**src/rtl/frame_sync_decoder.sv**
```systemverilog
// frame_sync_decoder: rebuilds column/row position, line/frame strobes and the
// NTSC/PAL format from an active-low hsn/fsn pair. A lock FSM qualifies the
// sync so downstream logic only trusts position once timing is stable.
module frame_sync_decoder #(
    parameter int unsigned LINE_COLS   = 458,
    parameter int unsigned HSYNC_COLS  = 29,
    parameter int unsigned COL_TOL     = 2,
    parameter int unsigned LINES_NTSC  = 258,
    parameter int unsigned LINES_PAL   = 311,
    parameter int unsigned VSYNC_ROWS  = 8,
    parameter int unsigned LOCK_FRAMES = 2,
    parameter int unsigned MISS_MAX    = 2
) (
    input  logic       clk,
    input  logic       reset,
    input  logic       hsn,
    input  logic       fsn,
    output logic [8:0] col,
    output logic [8:0] row,
    output logic       line_start,
    output logic       frame_start,
    output logic       format,
    output logic       locked,
    output logic       sync_err
);
    localparam int unsigned CW = 9;
    localparam int unsigned LW = CW + 1;
    localparam int unsigned GW = $clog2(LOCK_FRAMES + 2);
    localparam int unsigned MW = $clog2(MISS_MAX + 2);

    localparam logic [CW-1:0] CNT_MAX    = '1;
    localparam logic [LW-1:0] LEN_MIN    = LW'(LINE_COLS - COL_TOL);
    localparam logic [LW-1:0] LEN_MAX    = LW'(LINE_COLS + COL_TOL);
    localparam logic [CW-1:0] HS_MIN     = CW'(HSYNC_COLS - COL_TOL);
    localparam logic [CW-1:0] HS_MAX     = CW'(HSYNC_COLS + COL_TOL);
    localparam logic [CW-1:0] VS_ROWS    = CW'(VSYNC_ROWS);
    localparam logic [LW-1:0] NTSC_LINES = LW'(LINES_NTSC);
    localparam logic [LW-1:0] PAL_LINES  = LW'(LINES_PAL);
    localparam logic [GW-1:0] GOOD_LOCK  = GW'(LOCK_FRAMES);
    localparam logic [MW-1:0] MISS_DROP  = MW'(MISS_MAX);

    typedef enum logic [1:0] {ST_SEARCH, ST_VERIFY, ST_LOCKED} state_t;

    state_t        state_q;
    logic [GW-1:0] good_q;
    logic [MW-1:0] miss_q;
    logic          format_q, locked_q, exempt_q;

    logic          hs_q, fs_ls_q, frame_err_q;
    logic          line_start_q, frame_start_q, sync_err_q;
    logic [CW-1:0] col_q, row_q, hw_q, vs_q;

    logic          fs_ls_d, frame_err_d;
    logic [CW-1:0] col_d, row_d, hw_d, vs_d;

    logic          ls_c, rise_c, fs_c;
    logic [LW-1:0] line_len_c, frame_len_c;
    logic          len_err_c, tmo_err_c, width_err_c, vs_err_c, cnt_err_c;
    logic          line_err_c, err_c, verdict_c, cand_pal_c, count_ok_c, good_c;
    logic [GW-1:0] good_inc_c;
    logic [MW-1:0] miss_inc_c;

    function automatic logic [CW-1:0] sat_inc(input logic [CW-1:0] v);
        return (v == CNT_MAX) ? v : v + CW'(1);
    endfunction

    // Edge detection, position counters, timing checks and frame verdict.
    always_comb begin
        ls_c   = hs_q & ~hsn;
        rise_c = ~hs_q & hsn;
        fs_c   = ls_c & ~fsn & fs_ls_q;

        col_d      = ls_c ? '0 : sat_inc(col_q);
        line_len_c = {1'b0, col_q} + LW'(1);
        len_err_c  = ls_c & ~exempt_q & ((line_len_c < LEN_MIN) | (line_len_c > LEN_MAX));
        tmo_err_c  = ~ls_c & (col_q == (CNT_MAX - CW'(1)));

        hw_d = hw_q;
        if (!hsn) begin
            hw_d = hs_q ? CW'(1) : sat_inc(hw_q);
        end
        width_err_c = rise_c & ((hw_q < HS_MIN) | (hw_q > HS_MAX));

        vs_d = vs_q;
        if (ls_c && !fsn) begin
            vs_d = fs_c ? CW'(1) : sat_inc(vs_q);
        end
        vs_err_c = ls_c & fsn & ~fs_ls_q & (vs_q != VS_ROWS);
        fs_ls_d  = ls_c ? fsn : fs_ls_q;

        row_d = row_q;
        if (fs_c) begin
            row_d = '0;
        end else if (ls_c) begin
            row_d = sat_inc(row_q);
        end

        frame_len_c = {1'b0, row_q} + LW'(1);
        cand_pal_c  = (frame_len_c == PAL_LINES);
        count_ok_c  = cand_pal_c | (frame_len_c == NTSC_LINES);
        verdict_c   = fs_c & (state_q != ST_SEARCH);
        cnt_err_c   = verdict_c & ~count_ok_c;
        line_err_c  = len_err_c | width_err_c | tmo_err_c | vs_err_c;
        err_c       = line_err_c | cnt_err_c;
        // An error on the frame_start clock belongs to the closing frame.
        good_c      = count_ok_c & ~frame_err_q & ~line_err_c;
        frame_err_d = fs_c ? 1'b0 : (frame_err_q | err_c);

        good_inc_c = (cand_pal_c == format_q) ? good_q + GW'(1) : GW'(1);
        miss_inc_c = miss_q + MW'(1);
    end

    // Datapath registers and output strobes.
    always_ff @(posedge clk) begin
        if (reset) begin
            hs_q          <= 1'b1;
            fs_ls_q       <= 1'b1;
            col_q         <= '0;
            row_q         <= '0;
            hw_q          <= '0;
            vs_q          <= '0;
            frame_err_q   <= 1'b0;
            line_start_q  <= 1'b0;
            frame_start_q <= 1'b0;
            sync_err_q    <= 1'b0;
        end else begin
            hs_q          <= hsn;
            fs_ls_q       <= fs_ls_d;
            col_q         <= col_d;
            row_q         <= row_d;
            hw_q          <= hw_d;
            vs_q          <= vs_d;
            frame_err_q   <= frame_err_d;
            line_start_q  <= ls_c;
            frame_start_q <= fs_c;
            sync_err_q    <= err_c;
        end
    end

    // Lock FSM: SEARCH -> VERIFY -> LOCKED, driven by per-frame verdicts.
    always_ff @(posedge clk) begin
        if (reset) begin
            state_q  <= ST_SEARCH;
            good_q   <= '0;
            miss_q   <= '0;
            format_q <= 1'b0;
            locked_q <= 1'b0;
            exempt_q <= 1'b1;
        end else begin
            locked_q <= (state_q == ST_LOCKED);
            if (ls_c) begin
                exempt_q <= 1'b0;
            end
            if (fs_c) begin
                unique case (state_q)
                    ST_SEARCH: begin
                        state_q <= ST_VERIFY;
                        good_q  <= '0;
                        miss_q  <= '0;
                    end
                    ST_VERIFY: begin
                        if (good_c) begin
                            format_q <= cand_pal_c;
                            good_q   <= good_inc_c;
                            if (good_inc_c >= GOOD_LOCK) begin
                                state_q <= ST_LOCKED;
                            end
                        end else begin
                            state_q  <= ST_SEARCH;
                            exempt_q <= 1'b1;
                        end
                    end
                    ST_LOCKED: begin
                        if (good_c) begin
                            format_q <= cand_pal_c;
                            miss_q   <= '0;
                            if (cand_pal_c != format_q) begin
                                state_q <= ST_VERIFY;
                                good_q  <= GW'(1);
                            end
                        end else if (miss_inc_c >= MISS_DROP) begin
                            state_q  <= ST_SEARCH;
                            exempt_q <= 1'b1;
                        end else begin
                            miss_q <= miss_inc_c;
                        end
                    end
                    default: state_q <= ST_SEARCH;
                endcase
            end
        end
    end

    assign col         = col_q;
    assign row         = row_q;
    assign line_start  = line_start_q;
    assign frame_start = frame_start_q;
    assign format      = format_q;
    assign locked      = locked_q;
    assign sync_err    = sync_err_q;

endmodule

```
**config.mk**
```make
export PLATFORM = asap7
export DESIGN_NAME = frame_sync_decoder
export DESIGN_NICKNAME = d
export VERILOG_FILES = /design/src/rtl/frame_sync_decoder.sv
export SDC_FILE = /design/constraint.sdc
export NUM_CORES = 1
export LEC_CHECK = 0
export ABC_CLOCK_PERIOD_IN_PS = 810
export BUFFER_PORTS_ARGS = -buffer_cell BUFx2_ASAP7_75t_R
export CORE_ASPECT_RATIO = 1.2
export CORE_MARGIN = 2.5
export CORE_UTILIZATION = 25
export CORNER = TC
export DETAILED_ROUTE_END_ITERATION = 10
export PLACE_DENSITY = 0.48
export SYNTH_ARGS = -nofsm -noshare
export SYNTH_HDL_FRONTEND = slang
export SYNTH_SLANG_ARGS = --single-unit
```
**constraint.sdc**
```tcl
# times in ps, capacitances in fF
create_clock -name clk -period 810 [get_ports clk]
set_input_delay 162 -clock clk [delete_from_list [all_inputs] [get_ports clk]]
set_output_delay 162 -clock clk [all_outputs]
set_load 0.5 [all_outputs]
```
==> metrics.yaml, run 1 <==
die_y_um: 19.0
fin_tns_setup_ps: 0
viasPerCell: 6.21
synth_top_area_share_pct: 36.7
global_route.usage.m4_pct: 0.836
grt_use_m3_pct: 6.14
wl_per_cell_um: 1.79
ir_drop_mv: 0.758
synth_seq_cells: 51
cp-end-kind: "register"
p_leak_uw: 0.0402
cts_buffers: 5
maxSlewViolCount: 0
instances_no_fill: 442
clkLatencyLatePin_ps: 61
wl_m2_um: 317
synth_area_leaders: "DFFHQNx1 (37%), OR3x1 (4.7%), AND2x2 (4.3%)"
yosysWarningCount: 1
rsz0062_at_grt: "false"
path_clk_slew_ps: 28
crit_fanout: 11
postCtsSetupRepairBufs: 0
h-tree-depth: 2
synth_area_um2: 40.6
fillers: 730
whs_ps: 60.3
dpl_worst_slack_ps: 347
grt_pass1_wl_um: 1260
synthesis.nets: 324
hold_viol: 0
fmax_mhz: 2510
pwr-share-clk_pct: 30.5
post_dp_cell_area_um2: 44.4
slew_headroom_pct: 71.3
fp.dieArea_um2: 315
p_int_uw: 95.9
p_switching_uw: 34.5
die_x_um: 16.6
switching_share_pct: 26.4
post_cts_resize_count: 0
drv_cap: 0
synthToLayoutAreaGrowth_pct: 11.4
setup_slack_ps: 412
cts_tree: "built"
grt_pass1_vias: 2581
tightestPinTransition_ps: 91.9
finalWeightedCongestion: 0.542
vias: 2747
syn_area_per_cell_um2: 0.127
arrival_ps: 443
yosysSeqAreaShare_pct: 36.7
finClkSkew_ps: 4.94
dp_hpwl_um: 593
drive_gt1_share_pct: 31.6
hold_path_class: "register to register"
ant_nets: 0
nNetsFinal: 346
layout_min_cycle_time_ps: 398
synth.largest_area_cell: "DFFHQNx1"
yosysUniqueCellTypes: 34
wl_m3_um: 396
ys_async_sr_fraction_pct: 0
port_buffers: 26
worst_ep_required_time_ps: 855
design_area_um2: 45.2
clock-root-buffer: "BUFx4"
start_kind: "input pin"
grt_usage_pct: 3.02
ys.flop_type: "DFFHQNx1"
status: "completed"
ctsLongestPathBuffers: 2
power_frac_seq_pct: 59.8
clock-sinks: 51
diodes: 0
drc_errors: 0
grt_util_m2_pct: 6.38
dp.cells: 435
detail_route.iter0.violations: 52
start_util_pct: 26.0
finalSetupViolCount: 0
m4_length_um: 43
firstDrtPassIters: 3
hold_buffers: 0
p_per_area_nw_per_um2: 2890
grt.overflow.total: 0
combPwrFrac_pct: 9.7
fp.coreArea_um2: 156
wl_um: 793
gr-max-usage-layer: "M2"
rows: 50
crit_type: "input pin to register"
pin_count: 27
synth_cells: 320
grt_max_degree: 18
min_period_over_period_pct: 49.1
-- final timing paths --
kind / slack (ps) / from / end / depth (start not counted)
setup / recovery: 412 / hsn / miss_q[0] / 8
hold / removal: 60 / miss_q[1] / miss_q[1] / 1
setup reg to reg: 450 / hs_q / miss_q[0] / 7
hold reg to reg: 60 / miss_q[1] / miss_q[1] / 1
-- through the flow --
step,power [uW],utilization [%]
6_report,130,29.0
5_1_grt,135,29.0
4_1_cts,132,29.0
3_5_place_dp,94.1,28.5
3_3_place_gp,94.1,28.5
2_1_floorplan,92.5,-
-- cell type report --
class	instances	area [um2]	share of cell area (%)
clock buffers	6	0.627	1.39
flip-flops and latches	51	14.9	32.9
well taps	100	2.92	6.45
clock inverters	1	0.117	0.258
multi-input cells	219	23.0	51.0
repair buffers	26	1.90	4.19
inverters	39	1.74	3.84
-- cell usage in the layout, fill, tap and decap left out, types with 2 or more instances in the layout --
master    count
AO21x1       13
AND4x1        8
OA211x2      10
NAND2x1      20
INVx2         2
AO22x1        3
AND5x1        2
DFFHQNx1     51
AND3x1       18
NOR3x1        3
OR5x1         4
OR4x1        10
AOI211x1      3
BUFx2        26
OR2x2        10
OA21x2       13
XOR2x2        4
OR3x1        22
NOR2x1       19
OAI21x1      11
INVx1        37
OA31x2        2
XNOR2x2       8
BUFx4         5
AND2x2       20
AOI21x1       8
-- synth_stat cells, types with 2 or more instances --
cell,n
AND2x2,20
NOR3x1,3
NAND2x1,20
NOR2x1,19
AND5x1,2
OA31x2,2
BUFx6f,2
AOI21x1,8
AO21x1,13
INVx2,2
AND3x1,18
OAI21x1,11
AOI211x1,3
XNOR2x2,8
XOR2x2,4
OA211x2,10
AO22x1,3
OR3x1,22
AND4x1,8
DFFHQNx1,51
BUFx2,9
OR2x2,10
INVx1,37
OR4x1,10
OR5x1,4
OA21x2,13
-- worst max-delay path, cell delays in order --
cell     delay (ps)
BUFx2            32
NOR2x2           25
OR4x1            41
OA222x2          33
OA211x2          50
AND2x4           32
OR5x1            50
AOI21x1          14
-- cell families after synthesis --
kind of cell	synth area share, %
flip-flops	36.7
AO/OA/AOI/OAI	19.7
AND/OR/NAND/NOR	32.3
buffers and inverters	6.61
XOR/XNOR	4.74
-- power groups by stage --
stage                     Sequential (uW)  Clock [uW]  Combinational (uW)
after floorplan                      80.6           0                11.9
after CTS                            78.0        41.3                12.9
after global routing                 78.1        43.1                13.5
after detailed placement             81.3           0                12.8
after global placement               81.3           0                12.8
final                                78.0        39.7                12.7
-- flip-flops by register name, indices dropped and copies added, names as in the netlist --
name / flops
format: 1
frame_err_q: 1
locked: 1
good_q: 2
fs_ls_q: 1
vs_q: 9
hs_q: 1
state_q: 2
sync_err: 1
col: 9
hw_q: 9
exempt_q: 1
row: 9
line_start: 1
miss_q: 2
frame_start: 1
-- routing by layer --
layer	share of wire [%]	vias to the layer above
M6	0	0
M4	5.4	27
M3	50	89
M5	4.5	0
M1	-	1144
M7	0	-
M2	40	1487
(Power assumes the default switching activity.)
==> inputs of run 2 (changes only) <==
--- a/config.mk
+++ b/config.mk
@@ -5,14 +5,15 @@
 export SDC_FILE = /design/constraint.sdc
 export NUM_CORES = 1
 export LEC_CHECK = 0
-export ABC_CLOCK_PERIOD_IN_PS = 810
+export ABC_AREA = 1
+export ABC_CLOCK_PERIOD_IN_PS = 330
 export BUFFER_PORTS_ARGS = -buffer_cell BUFx2_ASAP7_75t_R
 export CORE_ASPECT_RATIO = 1.2
 export CORE_MARGIN = 2.5
 export CORE_UTILIZATION = 25
 export CORNER = TC
 export DETAILED_ROUTE_END_ITERATION = 10
-export PLACE_DENSITY = 0.48
+export PLACE_DENSITY = 0.49
 export SYNTH_ARGS = -nofsm -noshare
 export SYNTH_HDL_FRONTEND = slang
 export SYNTH_SLANG_ARGS = --single-unit
==> constraint.sdc (replaced) <==
# times in ps, capacitances in fF
create_clock -name clk -period 330 [get_ports clk]
set_input_delay 66 -clock clk [delete_from_list [all_inputs] [get_ports clk]]
set_output_delay 66 -clock clk [all_outputs]
set_load 0.5 [all_outputs]
==> metrics.yaml, run 2 <==
nNetsFinal: 462
fillers: 838
reg2reg_depth: 12
dp_hpwl_um: 712
drive_gt1_share_pct: 35.5
drv_cap: 0
die_y_um: 19.7
synth.most_common_cell: "INVx1"
detail_route.iter0.violations: 57
clock-sinks: 51
ir_drop_mv: 1.84
drc_errors: 0
cts_tree: "built"
tightestPinTransition_ps: 75.0
layout_min_cycle_time_ps: 339
fmax_mhz: 2950
die_x_um: 17.3
cts_buffers: 5
synth_top_area_share_pct: 32.9
synth_area_leaders: "DFFHQNx1 (33%), INVx1 (6.9%), NAND2x1 (6.8%)"
crit_type: "register to register"
worst_ep_required_time_ps: 379
finClkSkew_ps: 4.42
path_clk_slew_ps: 30
p_leak_uw: 0.0515
firstDrtPassIters: 4
hold_path_class: "input pin to register"
synthTopCellsByCount: "INVx1 (71), DFFHQNx1 (51), NAND2x1 (35)"
ys_async_sr_fraction_pct: 0
layout_common_cells: "INVx1 (68), DFFHQNx1 (51), BUFx3 (50)"
synthesis.nets: 383
clock-root-buffer: "BUFx4"
failed_checks: "setup timing"
synthToLayoutAreaGrowth_pct: 21.9
slew_headroom_pct: 76.6
rows: 53
p_per_area_nw_per_um2: 6580
post-route-util_pct: 31.6
mostFrequentLayoutCell: "INVx1"
finalSetupViolCount: 6
hold_viol: 0
grt_max_degree: 16
dpl_worst_slack_ps: -11.5
status: "finished, violations left"
arrival_ps: 388
ctsLongestPathBuffers: 2
maxSlewViolCount: 0
grt_usage_pct: 3.23
diodes: 0
wl_per_cell_um: 1.56
h-tree-depth: 2
port_buffers: 26
start_kind: "register"
cp-end-kind: "register"
synth.largest_area_cell: "DFFHQNx1"
synth_cells: 379
setup_slack_ps: -8.87
syn_area_per_cell_um2: 0.119
synth_area_um2: 45.3
wl_um: 880
start_util_pct: 25.9
yosysWarningCount: 1
yosysUniqueCellTypes: 30
synth_seq_cells: 51
fp.coreArea_um2: 175
fin_tns_setup_ps: -28.9
whs_path_depth: 3
ys.flop_type: "DFFHQNx1"
min_period_over_period_pct: 103
finalWeightedCongestion: 0.521
viasPerCell: 5.53
fp.dieArea_um2: 341
yosysSeqAreaShare_pct: 32.9
clkLatencyLatePin_ps: 61
vias: 3124
rsz0062_at_grt: "true"
grt.overflow.total: 0
grt_pass1_vias: 3077
pin_count: 27
ant_nets: 0
grt_pass1_wl_um: 1440
crit_fanout: 5
whs_ps: 41.7
## run 2: where the power goes
group          internal [uW]  switching, uW  total [uW]
combinational           30.6           36.3        67.0
clock                   38.1           63.0         101
sequential               189           5.37         195
## run 2: worst paths after layout
check          start         end  slack (ps)
min            reset  state_q[0]          42
max           row[0]   miss_q[0]          -9
max reg2reg   row[0]   miss_q[0]          -9
min reg2reg  vs_q[5]     vs_q[5]          58
## run 2: repair_timing
action,4_1_cts,5_1_grt
resized for setup,0,2
pin swaps,13,6
hold buffers,0,0
setup endpoints to repair,7,12
setup buffers,4,4
cloned,0,0
## run 2: cell type report
type                            instances  area [um2]  area share [%]
Clock buffer                            7       0.700            1.27
Clock inverter                          1       0.102           0.185
Inverter                               76        3.44            6.24
Multi-Input combinational cell        247        26.5            48.1
Sequential cell                        51        14.9            27.0
Tap cell                              106        3.09            5.60
Timing Repair Buffer                   77        6.42            11.6
## run 2: critical path: stages, from the launching register on
cell and delay [ps]:
DFFHQNx1 66, NOR2x2 24, BUFx3 24, NAND3x1 16
XOR2x2 33, NOR2x1 18, NAND2x2 17, NOR3x2 24
AOI21x1 27, NAND2x2 28, NAND2x2 14, AO21x1 25
NOR2x1 10
## run 2: cell families after synthesis
family | share of synthesized area, %
AND/OR/NAND/NOR | 33.4
AO/OA/AOI/OAI | 20.5
buffers and inverters | 8.63
flip-flops | 32.9
XOR/XNOR | 4.61
## run 2: per-layer routing
layer  track usage [%]  routed length [um]  vias up
M6                   0                   0        0
M4                1.68                  66       15
M1                   -                   -     1365
M3                6.69                 437       72
M2                6.54                 360     1672
M5               0.730                  15        0
M7                   0                   0        -
## run 2: per-stage QoR
step | cell area (um2) | power [uW] | instances
after CTS | 54.8 | 367 | 561
final | 55.2 | 363 | 565
after global routing | 55.2 | 376 | 565
after floorplan | 45.3 | 251 | 379
after global placement | 53.6 | 269 | 549
after detailed placement | 53.6 | 269 | 549
